`config.mk`:
```
export PLATFORM = ihp-sg13g2
export DESIGN_NAME = ringosc_meas_ctrl
export DESIGN_NICKNAME = d
export VERILOG_FILES = /design/src/rtl/ringosc_meas_ctrl.sv
export SDC_FILE = /design/constraint.sdc
export NUM_CORES = 1
export LEC_CHECK = 0
export ABC_CLOCK_PERIOD_IN_PS = 1200
export BUFFER_PORTS_ARGS = -buffer_cell sg13g2_buf_2
export CORE_UTILIZATION = 35
export DETAILED_ROUTE_END_ITERATION = 8
export PLACE_DENSITY = 0.63
export SLEW_MARGIN = 20
export SYNTH_ARGS = -nofsm -noshare
export SYNTH_HDL_FRONTEND = slang
export SYNTH_SLANG_ARGS = --single-unit
```
`constraint.sdc`:
```
create_clock -name clk -period 1.2 [get_ports clk]
set_clock_uncertainty 0.05 [all_clocks]
set_input_delay 0.36 -clock clk [delete_from_list [all_inputs] [get_ports clk]]
set_output_delay 0.36 -clock clk [all_outputs]
set_load 0.02 [all_outputs]
```
`src/rtl/ringosc_meas_ctrl.sv`:
```
// Ring-oscillator measurement controller: enable ring, settle, count synchronised
// osc edges over a programmable window, report a saturating count.
module ringosc_meas_ctrl #(
    parameter int unsigned WINDOW_W   = 16,
    parameter int unsigned COUNT_W    = 16,
    parameter int unsigned SETTLE_CYC = 8
) (
    input  logic                clk,
    input  logic                rst_n,
    input  logic                start_i,
    input  logic                abort_i,
    input  logic [WINDOW_W-1:0] window_i,
    input  logic                osc_i,
    output logic                osc_en_o,
    output logic                busy_o,
    output logic                done_o,
    output logic [COUNT_W-1:0]  result_o,
    output logic                overflow_o
);

    localparam int unsigned SetW = $clog2(SETTLE_CYC + 1);
    localparam logic [SetW-1:0] SettleLoad = SetW'(SETTLE_CYC);

    typedef enum logic [1:0] {StIdle, StSettle, StMeasure, StDone} state_e;

    state_e              state_q;
    logic                s1_q, s2_q, prev_q;
    logic                osc_edge;
    logic [WINDOW_W-1:0] win_q;
    logic [SetW-1:0]     set_q;
    logic [COUNT_W-1:0]  cnt_q, cnt_d;
    logic                ovf_q, ovf_d;
    logic                osc_en_q, busy_q, done_q, overflow_q;
    logic [COUNT_W-1:0]  result_q;

    // Free-running synchroniser plus delayed copy for rising-edge detection
    always_ff @(posedge clk or negedge rst_n) begin
        if (!rst_n) begin
            s1_q   <= 1'b0;
            s2_q   <= 1'b0;
            prev_q <= 1'b0;
        end else begin
            s1_q   <= osc_i;
            s2_q   <= s1_q;
            prev_q <= s2_q;
        end
    end

    assign osc_edge = s2_q & ~prev_q;

    // An edge arriving at all-ones holds the count and flags saturation
    always_comb begin
        cnt_d = cnt_q;
        ovf_d = ovf_q;
        if (osc_edge) begin
            if (&cnt_q) begin
                ovf_d = 1'b1;
            end else begin
                cnt_d = cnt_q + 1'b1;
            end
        end
    end

    always_ff @(posedge clk or negedge rst_n) begin
        if (!rst_n) begin
            state_q    <= StIdle;
            win_q      <= '0;
            set_q      <= '0;
            cnt_q      <= '0;
            ovf_q      <= 1'b0;
            osc_en_q   <= 1'b0;
            busy_q     <= 1'b0;
            done_q     <= 1'b0;
            result_q   <= '0;
            overflow_q <= 1'b0;
        end else begin
            done_q <= 1'b0;
            case (state_q)
                StIdle: begin
                    if (start_i) begin
                        win_q    <= window_i;
                        cnt_q    <= '0;
                        ovf_q    <= 1'b0;
                        set_q    <= SettleLoad;
                        osc_en_q <= 1'b1;
                        busy_q   <= 1'b1;
                        state_q  <= StSettle;
                    end
                end
                StSettle: begin
                    if (abort_i) begin
                        osc_en_q <= 1'b0;
                        busy_q   <= 1'b0;
                        state_q  <= StIdle;
                    end else if (set_q == SetW'(1)) begin
                        if (win_q == '0) begin
                            osc_en_q   <= 1'b0;
                            result_q   <= cnt_q;
                            overflow_q <= ovf_q;
                            done_q     <= 1'b1;
                            state_q    <= StDone;
                        end else begin
                            state_q <= StMeasure;
                        end
                    end else begin
                        set_q <= set_q - 1'b1;
                    end
                end
                StMeasure: begin
                    if (abort_i) begin
                        osc_en_q <= 1'b0;
                        busy_q   <= 1'b0;
                        state_q  <= StIdle;
                    end else begin
                        cnt_q <= cnt_d;
                        ovf_q <= ovf_d;
                        // Final window cycle: publish the count including this cycle's edge
                        if (win_q == WINDOW_W'(1)) begin
                            osc_en_q   <= 1'b0;
                            result_q   <= cnt_d;
                            overflow_q <= ovf_d;
                            done_q     <= 1'b1;
                            state_q    <= StDone;
                        end else begin
                            win_q <= win_q - 1'b1;
                        end
                    end
                end
                StDone: begin
                    busy_q  <= 1'b0;
                    state_q <= StIdle;
                end
                default: begin
                    osc_en_q <= 1'b0;
                    busy_q   <= 1'b0;
                    state_q  <= StIdle;
                end
            endcase
        end
    end

    assign osc_en_o   = osc_en_q;
    assign busy_o     = busy_q;
    assign done_o     = done_q;
    assign result_o   = result_q;
    assign overflow_o = overflow_q;

endmodule
```
Word-level counts from Yosys, hierarchy flattened
Index checks and enable logic that the tools add are counted. W data, S select, Z words.

Flip-flop bits (word level): 62. Input port bits: 21. Output and inout port bits: 20. Word-level logic and storage cells: 102.

$add $sub $neg: 3. Equal/unequal tests: 17. Muxes and demuxes: 52. Bitwise operators: 2. Reductions and logical operators: 15.

Operator list (number): $mux W16 (12); $pmux W16 S2 (3); $mux W1 (22); $add A16 B1 Y16 const B (1); $eq A16 B1 Y1 const B (1); $logic_not A16 Y1 (1); $ne A2 B2 Y1 const B (8); $reduce_and A16 Y1 (1); $sub A16 B1 Y16 const B (1); $mux W4 (3); $mux W2 (5); $ne A3 B3 Y1 const B (3); $pmux W2 S4 (1); $pmux W4 S2 (1); $reduce_and A4 Y1 (2); $pmux W1 S2 (3); $pmux W1 S3 (2); $reduce_and A3 Y1 (2); $reduce_and A6 Y1 (1); $reduce_bool A2 Y1 (3); $reduce_and A5 Y1 (1); $eq A2 B2 Y1 const B (2); $eq A4 B1 Y1 const B (1); $sub A4 B1 Y4 const B (1); other kinds (8) (8).

Longest topological paths before layout
Gate-level depths: netlist (run 1).

Depth after elaboration: 6. Depth in mapped cells: 7. Depth with buffers taken out: 5.

Least setup slack after synthesis (run 1)
OpenSTA, ideal clock, no wires.

Kind: reg2reg. Start point: reg win_q[5]. End point: reg overflow_q (netlist: overflow_o). Setup time: 0.129 ns. Arrival time: 1.096 ns. Data required time: 1.021 ns. Path slack: -0.076 ns. Stages on the path, launching flop included: 8. Buffers on the path: 2. Period minus slack after synthesis: 1.276 ns. Cell sequence: dfrbpq_1 nor4_2 and4_1 nand3b_1 or2_1 buf_8 buf_8 a22oi_1.

Longest elaborated chain between the ends: 3. Elaborated cells between the ends (all ways): 5. Those cells by class: 3 x eq/ne; 2 x reduce/logical.

Ends and longest elaborated chain: start: declaration (line 29) `logic [WINDOW_W-1:0] win_q;`; start signal: assignment (line 81) `win_q <= window_i;`; start signal: assignment (line 125) `win_q <= win_q - 1'b1;`; $eq A16 B1 Y1 / $logic_not A16 Y1 (equally long branches) (line 118, 96); $ne A2 B2 Y1 (no line); $reduce_and A6 Y1 (no line) (*); end signal: assignment (line 99) `overflow_q <= ovf_q;`; end signal: assignment (line 121) `overflow_q <= ovf_d;`; end: declaration (line 33) `logic osc_en_q, busy_q, done_q, overflow_q;`.

Mark *: on every way between the ends. The rest lies on a longest branch, timed or not. A chain may end at the register's enable or synchronous reset.

Worst setup path after layout (run 1)
Start point: reg win_q[7]. End point: reg result_q[13] (netlist: result_o[13]).

Longest elaborated chain between the ends: 3. Elaborated cells between the ends (all ways): 5. Those cells by class: 3 x eq/ne; 2 x reduce/logical.

Ends and longest elaborated chain: $eq A16 B1 Y1 / $logic_not A16 Y1 (equally long branches) (line 118, 96); $ne A2 B2 Y1 (no line); $reduce_and A6 Y1 (no line) (*); end signal: assignment (line 98) `result_q <= cnt_q;`; end signal: assignment (line 120) `result_q <= cnt_d;`; end: declaration (line 34) `logic [COUNT_W-1:0] result_q;`.

Marked as above.

==> flow_metrics.py, run 1 <==
metrics = {
    "worst_setup_path": {
        "crit_chain": "nor4_2 > and4_1 > nand3b_1 > buf_2 > nor3_2 > buf_2 > a22oi_1",
        "arrival_ns": 1.45,
        "slowest_delay_ns": 0.20,
        "critPathKind": "reg -> reg",
        "crit_path_end_kind": "flip-flop",
        "start_kind": "flip-flop",
        "r2r_slack_ns": -0.09,
        "worst_ep_required_time_ns": 1.36,
        "crit_path_top_delay_cell": "and4_1",
        "path_max_fanout": 6,
        "cpMostUsedCell": "buf_2",
    },
    "hold_path": {
        "hold_class": "in -> reg",
    },
    "synth": {
        "ys_seq_area_share_pct": 46.83,
        "ys_ff_latch": 62,
        "yosysMostFrequentCell": "dfrbpq_1",
        "synth_cell_types": 31,
        "yosysWarnings": 1,
        "syn_nets": 439,
        "synth_top_area_cell": "dfrbpq_1",
        "synth-main-ff-cell": "dfrbpq_1",
        "netlist.area_leader.share_pct": 46.83,
        "syn_area_sq_um": 6486,
        "synthTopCellsByCount": "dfrbpq_1 (62), o21ai_1 (58), a21oi_1 (38), nor2_1 (36), inv_1 (33)",
        "avgSynthCellArea_sq_um": 15.52,
        "synth_area_leaders": "dfrbpq_1 (47%), o21ai_1 (8.1%), a21oi_1 (5.3%)",
        "syn_inst": 418,
    },
    "floorplanning": {
        "io-pin-count": 41,
        "fp.dieH_um": 171.1,
        "core_area_sq_um": 17970,
        "fp.dieW_um": 171.1,
        "initial_utilization_pct": 36.09,
        "num_rows": 35,
        "tap_cells": 0,
        "die-area_sq_um": 29290,
    },
    "layout": {
        "fin_cells": 629,
        "drive_gt1_share_pct": 25.91,
        "nNetsFinal": 638,
        "fill_cells": 1074,
        "post-route-util_pct": 49.07,
        "diodes": 0,
        "syn_to_final_growth_pct": 35.94,
    },
    "cts": {
        "cts.sinks": 62,
        "ctsLongestPathBuffers": 2,
        "clk_pin_slew_ns": 0.03,
        "cts_max_level": 4,
        "cts_root_buf": "buf_4",
        "cts_tree": "done",
        "clock_latency_ns": 0.34,
        "cts_buffers": 17,
    },
    "sta": {
        "drv_slew": 0,
        "slew_headroom_pct": 91.23,
        "rsz0062_at_grt": "true",
        "worst_slack_ns": -0.09085,
        "fmax_ghz": 0.7747,
        "finalWorstPathRequiredPeriod_ns": 1.291,
        "fin_crit_sh_pct": 107.6,
        "hold_viol": 0,
        "setup_viol": 40,
        "worst_slew_pin_slew_ns": 0.2200,
        "fin_setup_tns_ns": -1.983,
        "drv_fanout": 1,
    },
    "global_route": {
        "grt_pass1_vias": 3730,
        "grt_use_total_pct": 6.973,
        "grt_pass1_wl_um": 23390,
        "antenna_found_initial": 0,
        "grt_max_degree": 17,
        "overflow": 0,
    },
    "run": {
        "max-cap-violations": 0,
    },
    "placement": {
        "gp_congestion": 0.4898,
        "dpl.cell_count": 575,
        "port_buffers": 40,
        "post-dp-hpwl_um": 11170,
        "dp_slack_ns": -0.1597,
    },
    "route": {
        "drc_errors": 0,
        "wl_um": 14750,
        "initialDrtViolationCount": 267,
        "via_per_inst": 6.051,
        "num_vias": 3806,
        "wire_per_inst_um": 23.45,
        "first_pass_iters": 4,
        "antenna_left": 0,
    },
    "power": {
        "total_leakage_power_uw": 0.6215,
        "p_per_area_nw_per_um2": 762.2,
        "peakVddDrop_v": 0.01275,
    },
    "run_status": {
        "violations": "max-fanout violations, negative setup slack",
        "status": "complete, but fails checks",
    },
}
==> logic make-up (layout without fill, tap and decap cells) <==
kind of cell	count (synthesis)	after routing	share of synthesized area (%)
simple gates	156	156	23.39
compound gates	130	130	19.49
flops	62	62	46.83
buf+inv	54	265	6.211
mux	9	9	2.518
xor+xnor	7	7	1.567
==> what timing repair did <==
item	CTS	global route
endpoints found under the setup margin	43	53
setup buffers	10	13
resized for setup	16	42
pin swaps	15	24
gates cloned	0	0
hold buffers	0	0
==> worst max-delay path, delay by kind of cell, from the launching register on <==
kind | cells | cell delay [ns]
and+or+nand+nor | 4 | 0.60
buffers and inverters | 2 | 0.26
DFF | 1 | 0.19
AOI/OAI and AO/OA | 1 | 0.08
==> power breakdown <==
part	switching [uW]	internal (uW)
registers	161	3280
clock network	616	1120
logic	860	683
total	1640	5080
==> flip-flops by register name, indices dropped and copies added, names as in the netlist <==
register	cells
busy_o	1
cnt_q	16
done_o	1
osc_en_o	1
overflow_o	1
ovf_q	1
prev_q	1
result_o	16
s1_q	1
s2_q	1
set_q	4
state_q	2
win_q	16
==> layout by cell type (no fill, tap or decap), drive strengths merged, types with 9 or more instances in the layout <==
cell	synthesis	layout
nor3	23	23
nand4	9	9
mux2	9	9
buf	21	230
o21ai	58	58
nor2	37	37
inv	33	35
a22oi	24	24
nand2	20	20
nor4	12	12
nand3	10	10
a21oi	38	38
dfrbpq	62	62
and2	13	13
==> per-layer routing <==
| metal | vias up | global-route usage (%) | wire [um] |
|---|---|---|---|
| Metal1 | 1958 | - | - |
| Metal2 | 1715 | 17.72 | 7926 |
| Metal3 | 129 | 10.64 | 6256 |
| Metal4 | 4 | 0.3106 | 558 |
| Metal5 | - | 0 | 7 |
==> metrics by stage <==
stage               hold slack (ns)  cell area [sq um]  power, uW
finish                      0.06046               8818       6721
global route                0.02937               8818       7065
CTS                         0.04410               8513       6607
detailed placement           0.1395               7851       4831
global placement             0.1389               7851       4794
floorplan                    0.1336               6528       4153
==> worst paths after layout <==
check / startpoint / endpoint / depth (start not counted)
worst max-delay path: win_q[7]$_DFFE_PN0P_ / result_o[13]$_DFFE_PN0P_ / 7
worst min-delay path: osc_i / s1_q$_DFF_PN0_ / 1
worst max register to register: win_q[7]$_DFFE_PN0P_ / result_o[13]$_DFFE_PN0P_ / 7
worst min register to register: s1_q$_DFF_PN0_ / s2_q$_DFF_PN0_ / 0
max in group asynchronous: rst_n / busy_o$_DFFE_PN0P_ / 3
min in group asynchronous: rst_n / win_q[6]$_DFFE_PN0P_ / 1
==> layout make-up <==
type | count | area, sq um | area share (%)
Clock buffer | 29 | 479.0 | 5.432
Clock inverter | 2 | 10.89 | 0.1235
Multi-Input combinational cell | 302 | 3150 | 35.72
Sequential cell | 62 | 3066 | 34.77
Inverter | 33 | 185.1 | 2.099
Timing Repair Buffer | 201 | 1927 | 21.85
(Power assumes the default switching activity.)
==> inputs of run 2 (changes only) <==
--- a/config.mk
+++ b/config.mk
@@ -6,10 +6,10 @@
 export NUM_CORES = 1
 export LEC_CHECK = 0
 export ABC_CLOCK_PERIOD_IN_PS = 1200
-export BUFFER_PORTS_ARGS = -buffer_cell sg13g2_buf_2
 export CORE_UTILIZATION = 35
 export DETAILED_ROUTE_END_ITERATION = 8
-export PLACE_DENSITY = 0.63
+export DONT_BUFFER_PORTS = 1
+export SETUP_SLACK_MARGIN = 0.1
 export SLEW_MARGIN = 20
 export SYNTH_ARGS = -nofsm -noshare
 export SYNTH_HDL_FRONTEND = slang
==> run 2 against run 1 <==
Against the previous run:
- the run still ends with max-fanout violations, negative setup slack unresolved
- sequential share of layout area is 1.0 points higher
- hold slack worse by 0.020 ns
- cell count is 7.0% lower
- setup slack worse by 0.023 ns
- largest power group unchanged
- register-to-register slack worse by 0.02 ns
- fmax is 1.8% lower
- final area is 2.9% lower
==> flow_metrics.py, run 2 (synthesis results as in run 1) <==
metrics = {
    "run_status": {
        "status": "complete, but fails checks",
        "violations": "max-fanout violations, negative setup slack",
    },
    "placement": {
        "gp_congestion": 0.4882,
        "post-dp-hpwl_um": 10360,
        "port_buffers": 0,
        "dpl.cell_count": 520,
        "dp_slack_ns": -0.1250,
        "place_area_sq_um": 7376,
    },
    "route": {
        "num_vias": 3600,
        "wl_um": 14720,
        "via_per_inst": 6.154,
        "drc_errors": 0,
        "antenna_left": 0,
        "initialDrtViolationCount": 233,
        "wire_per_inst_um": 25.17,
        "first_pass_iters": 4,
    },
    "sta": {
        "rsz0062_at_grt": "true",
        "setup_viol": 31,
        "finalWorstPathRequiredPeriod_ns": 1.314,
        "drv_fanout": 1,
        "drv_slew": 0,
        "fin_crit_sh_pct": 109.5,
        "worst_slack_ns": -0.1141,
        "worst_slew_pin_slew_ns": 0.1972,
        "fmax_ghz": 0.7610,
        "hold_viol": 0,
        "slew_headroom_pct": 92.14,
    },
    "worst_setup_path": {
        "crit_path_top_delay_cell": "or2_2",
        "worst_ep_required_time_ns": 1.36,
        "path_delay_family": "simple AND/OR/NAND/NOR gates",
        "crit_chain": "nor4_2 > and4_1 > nand3b_1 > or2_2 > buf_8 > mux2_1",
        "cp_num_buf_inv": 1,
        "arrival_ns": 1.48,
        "critPathKind": "reg -> reg",
        "slowest_delay_ns": 0.22,
        "crit_path_end_kind": "flip-flop",
        "path_max_fanout": 7,
        "start_kind": "flip-flop",
    },
    "cts": {
        "cts_tree": "done",
        "cts_buffers": 17,
        "clk_pin_slew_ns": 0.03,
        "cts_max_level": 4,
        "clock_latency_ns": 0.33,
        "cts.sinks": 62,
        "cts_root_buf": "buf_4",
        "ctsLongestPathBuffers": 2,
    },
    "layout": {
        "nNetsFinal": 593,
        "seqCellArea_sq_um": 3068,
        "post-route-util_pct": 47.66,
        "mostFrequentLayoutCells": "buf_1 (107), o21ai_1 (58), dfrbpq_1 (45)",
        "final_common_cell": "buf_1",
        "multi_input_area_sq_um": 3259,
        "design_area_sq_um": 8566,
        "diodes": 0,
        "fin_cells": 585,
        "fill_cells": 1083,
        "syn_to_final_growth_pct": 32.06,
        "drive_gt1_share_pct": 24.62,
    },
    "floorplanning": {
        "initial_utilization_pct": 36.09,
        "io-pin-count": 41,
        "core_area_sq_um": 17970,
        "tap_cells": 0,
        "fp.dieW_um": 171.1,
        "die-area_sq_um": 29290,
        "fp.dieH_um": 171.1,
        "num_rows": 35,
    },
    "global_route": {
        "grt_pass1_wl_um": 22860,
        "grt_pass1_vias": 3517,
        "overflow": 0,
        "antenna_found_initial": 0,
        "grt_max_degree": 63,
        "grt_use_total_pct": 6.885,
    },
    "hold_path": {
        "hold_class": "in -> reg",
    },
    "run": {
        "max-cap-violations": 0,
    },
    "power": {
        "peakVddDrop_v": 0.01541,
        "p_total_uw": 6873,
        "total_leakage_power_uw": 0.6365,
        "p_per_area_nw_per_um2": 802.3,
    },
}
-- run 2: worst reg2reg max path: cells and delay by family (launching register included) --
family / cells / stage delay [ns]
buffers and inverters: 1 / 0.11
flip-flops: 1 / 0.18
multiplexers: 1 / 0.13
AND/OR/NAND/NOR: 4 / 0.71
-- run 2: worst paths after layout --
path                                           start                 endpoint  slack [ns]  depth (start not counted)
worst max-delay path            win_q[8]$_DFFE_PN0P_  result_o[0]$_DFFE_PN0P_       -0.11                          6
worst min-delay path                         abort_i   state_q[1]$_DFFE_PN0P_        0.04                          1
worst max register to register  win_q[8]$_DFFE_PN0P_  result_o[0]$_DFFE_PN0P_       -0.11                          6
worst min register to register        s1_q$_DFF_PN0_           s2_q$_DFF_PN0_        0.14                          0
max in group asynchronous                      rst_n  result_o[3]$_DFFE_PN0P_        0.97                          0
min in group asynchronous                      rst_n     win_q[7]$_DFFE_PN0P_        0.08                          0
-- run 2: area by class of cell --
| cell class | instances | area share [%] |
|---|---|---|
| multi-input cells | 302 | 38.04 |
| clock buffers | 30 | 5.677 |
| clock inverters | 2 | 0.1271 |
| flip-flops and latches | 62 | 35.82 |
| inverters | 33 | 2.097 |
| repair buffers | 156 | 18.24 |
-- run 2: power by group --
part	switching, uW	internal [uW]
Sequential	199	3290
Clock	644	1130
Combinational	828	785
-- run 2: through the flow --
step | hold WS [ns] | TNS, ns
2_1_floorplan | 0.1336 | -0.6305
3_3_place_gp | 0.1371 | -1.466
3_5_place_dp | 0.1342 | -2.102
4_1_cts | 0.03739 | -2.192
5_1_grt | 0.01800 | -5.140
6_report | 0.04008 | -2.203
-- run 2: layer usage --
layer | vias to the layer above | part of all wire, % | GRT usage [%] | wire [um]
Metal2 | 1655 | 55 | 17.70 | 8066
Metal1 | 1861 | - | - | -
Metal4 | 0 | 2.8 | 0.1398 | 419
Metal5 | - | 0 | 0 | 0
Metal3 | 84 | 42 | 10.47 | 6238
-- run 2: what timing repair did --
action,in CTS,in global routing
endpoints found under the setup margin,55,56
hold buffers,1,0
pin swaps,36,31
cloned,0,0
setup buffers,17,15
endpoints found under the hold margin,1,0
gates resized for setup,50,39
==> inputs of run 3 (changes only) <==
--- a/config.mk
+++ b/config.mk
@@ -14,3 +14,4 @@
 export SYNTH_ARGS = -nofsm -noshare
 export SYNTH_HDL_FRONTEND = slang
 export SYNTH_SLANG_ARGS = --single-unit
+export TNS_END_PERCENT = 20
==> run 3 against run 2 <==
Against the previous run:
- critical path type unchanged
- register-to-register slack got worse by 0.02 ns
- flip-flop and latch count unchanged
- setup slack worse by 0.018 ns
- utilization down 3.1 points
- hold slack got worse by 0.0078 ns
- the run still ends with max-fanout violations, negative setup slack unresolved
- clock-buffer cell count is the same
- largest cell class unchanged
- global-route usage down 0.18 points
- combinational power down 20%
- final area down 6.5%
==> flow_metrics.py, run 3 (synthesis results as in run 1) <==
metrics = {
    "route": {
        "wire_per_inst_um": 24.56,
        "via_per_inst": 6.265,
        "antenna_left": 0,
        "first_pass_iters": 4,
        "initialDrtViolationCount": 185,
        "wl_um": 13700,
        "num_vias": 3496,
        "drc_errors": 0,
    },
    "layout": {
        "syn_to_final_growth_pct": 23.52,
        "drive_gt1_share_pct": 18.64,
        "nNetsFinal": 566,
        "diodes": 0,
        "fill_cells": 1101,
        "mostFrequentLayoutCells": "buf_1 (98), o21ai_1 (58), dfrbpq_1 (51)",
        "final_common_cell": "buf_1",
        "fin_cells": 558,
    },
    "worst_setup_path": {
        "arrival_ns": 1.50,
        "slowest_delay_ns": 0.21,
        "path_depth": 7,
        "worst_ep_required_time_ns": 1.36,
        "crit_chain": "nor4_2 > and4_1 > nand3b_1 > buf_2 > nor3_2 > buf_2 > a22oi_1",
        "crit_path_top_delay_cell": "and4_1",
        "start_kind": "flip-flop",
        "cp_num_buf_inv": 2,
        "path_max_fanout": 3,
        "crit_path_end_kind": "flip-flop",
        "r2r_cells": 7,
        "cpMostUsedCell": "buf_2",
        "critPathKind": "reg -> reg",
        "path_delay_family": "simple AND/OR/NAND/NOR gates",
    },
    "floorplanning": {
        "initial_utilization_pct": 36.09,
        "num_rows": 35,
        "fp.dieW_um": 171.1,
        "io-pin-count": 41,
        "core_area_sq_um": 17970,
        "tap_cells": 0,
        "fp.dieH_um": 171.1,
        "die-area_sq_um": 29290,
    },
    "global_route": {
        "overflow": 0,
        "grt_pass1_wl_um": 22620,
        "antenna_found_initial": 0,
        "grt_max_degree": 63,
        "grt_use_total_pct": 6.701,
        "grt_pass1_vias": 3617,
    },
    "cts": {
        "ctsLongestPathBuffers": 2,
        "cts_root_buf": "buf_4",
        "cts.sinks": 62,
        "cts_max_level": 4,
        "clk_pin_slew_ns": 0.03,
        "clock_latency_ns": 0.34,
        "cts_tree": "done",
        "cts_buffers": 17,
    },
    "power": {
        "p_sw_share_pct": 24.01,
        "comb_power_share_pct": 19.6,
        "peakVddDrop_v": 0.01421,
        "p_seq_share_pct": 53.1,
        "total_leakage_power_uw": 0.6615,
        "power.switching_uw": 1563,
        "pwr-share-clk_pct": 27.2,
        "p_int_uw": 4947,
        "p_per_area_nw_per_um2": 812.6,
    },
    "hold_path": {
        "hold_class": "in -> reg",
        "hold_depth": 1,
    },
    "sta": {
        "fmax_ghz": 0.7504,
        "worst_slew_pin_slew_ns": 0.2441,
        "hold_viol": 0,
        "slew_headroom_pct": 90.27,
        "drv_fanout": 1,
        "drv_slew": 0,
        "rsz0062_at_grt": "true",
        "setup_viol": 30,
        "fin_crit_sh_pct": 111.0,
        "finalWorstPathRequiredPeriod_ns": 1.333,
        "worst_slack_ns": -0.1325,
    },
    "placement": {
        "dp_slack_ns": -0.1226,
        "gp_congestion": 0.4823,
        "dpl.cell_count": 523,
        "port_buffers": 0,
        "post-dp-hpwl_um": 10210,
    },
    "run": {
        "max-cap-violations": 0,
    },
    "run_status": {
        "status": "complete, but fails checks",
        "violations": "max-fanout violations, negative setup slack",
    },
}
==> run 3: layout make-up <==
cell class	instances	area [sq um]	share of cell area, %
clock buffers	30	486.3	6.069
clock inverters	2	10.89	0.1359
repair buffers	129	1134	14.15
flip-flops and latches	62	3057	38.16
inverters	33	179.6	2.242
multi-input cells	302	3144	39.24
==> run 3: final timing paths <==
check | from | endpoint | slack, ns
min reg2reg | s1_q$_DFF_PN0_ | s2_q$_DFF_PN0_ | 0.14
min in group asynchronous | rst_n | result_o[11]$_DFFE_PN0P_ | 0.08
max | win_q[7]$_DFFE_PN0P_ | result_o[5]$_DFFE_PN0P_ | -0.13
min | abort_i | state_q[1]$_DFFE_PN0P_ | 0.03
max reg2reg | win_q[7]$_DFFE_PN0P_ | result_o[5]$_DFFE_PN0P_ | -0.13
max in group asynchronous | rst_n | set_q[1]$_DFFE_PN0P_ | 0.98
==> run 3: through the flow <==
step                      TNS, ns  util, %  instance area, sq um  hold WS, ns  power [uW]
after global placement     -1.420    40.49                  7278       0.1361        4634
after CTS                  -2.533    43.98                  7904      0.02216        6503
after global routing       -5.546    44.58                  8012      0.01649        6863
after floorplan           -0.7778        -                  6514       0.1336        4153
final                      -2.651    44.58                  8012      0.03223        6511
after detailed placement   -2.487    40.49                  7278       0.1356        4672
==> run 3: repair_timing <==
item	CTS	global route
hold endpoints to repair	1	0
setup endpoints to repair	54	56
pin swaps	19	33
resized for setup	31	22
hold buffers	1	0
setup buffers	1	1
==> run 3: power by group through the flow <==
stage	Sequential, uW	Clock [uW]	Combinational [uW]
after floorplan	3490	0	661
after global placement	3470	0	1160
after detailed placement	3480	0	1190
after CTS	3460	1810	1240
after global routing	3490	1910	1460
final	3460	1770	1280
==> run 3: routing by layer <==
metal   wire length (um)  vias up  GRT usage [%]
Metal1                 -     1821              -
Metal5                 0        -              0
Metal3              6039       70          10.73
Metal2              7306     1605          16.60
Metal4               356        0        0.07764
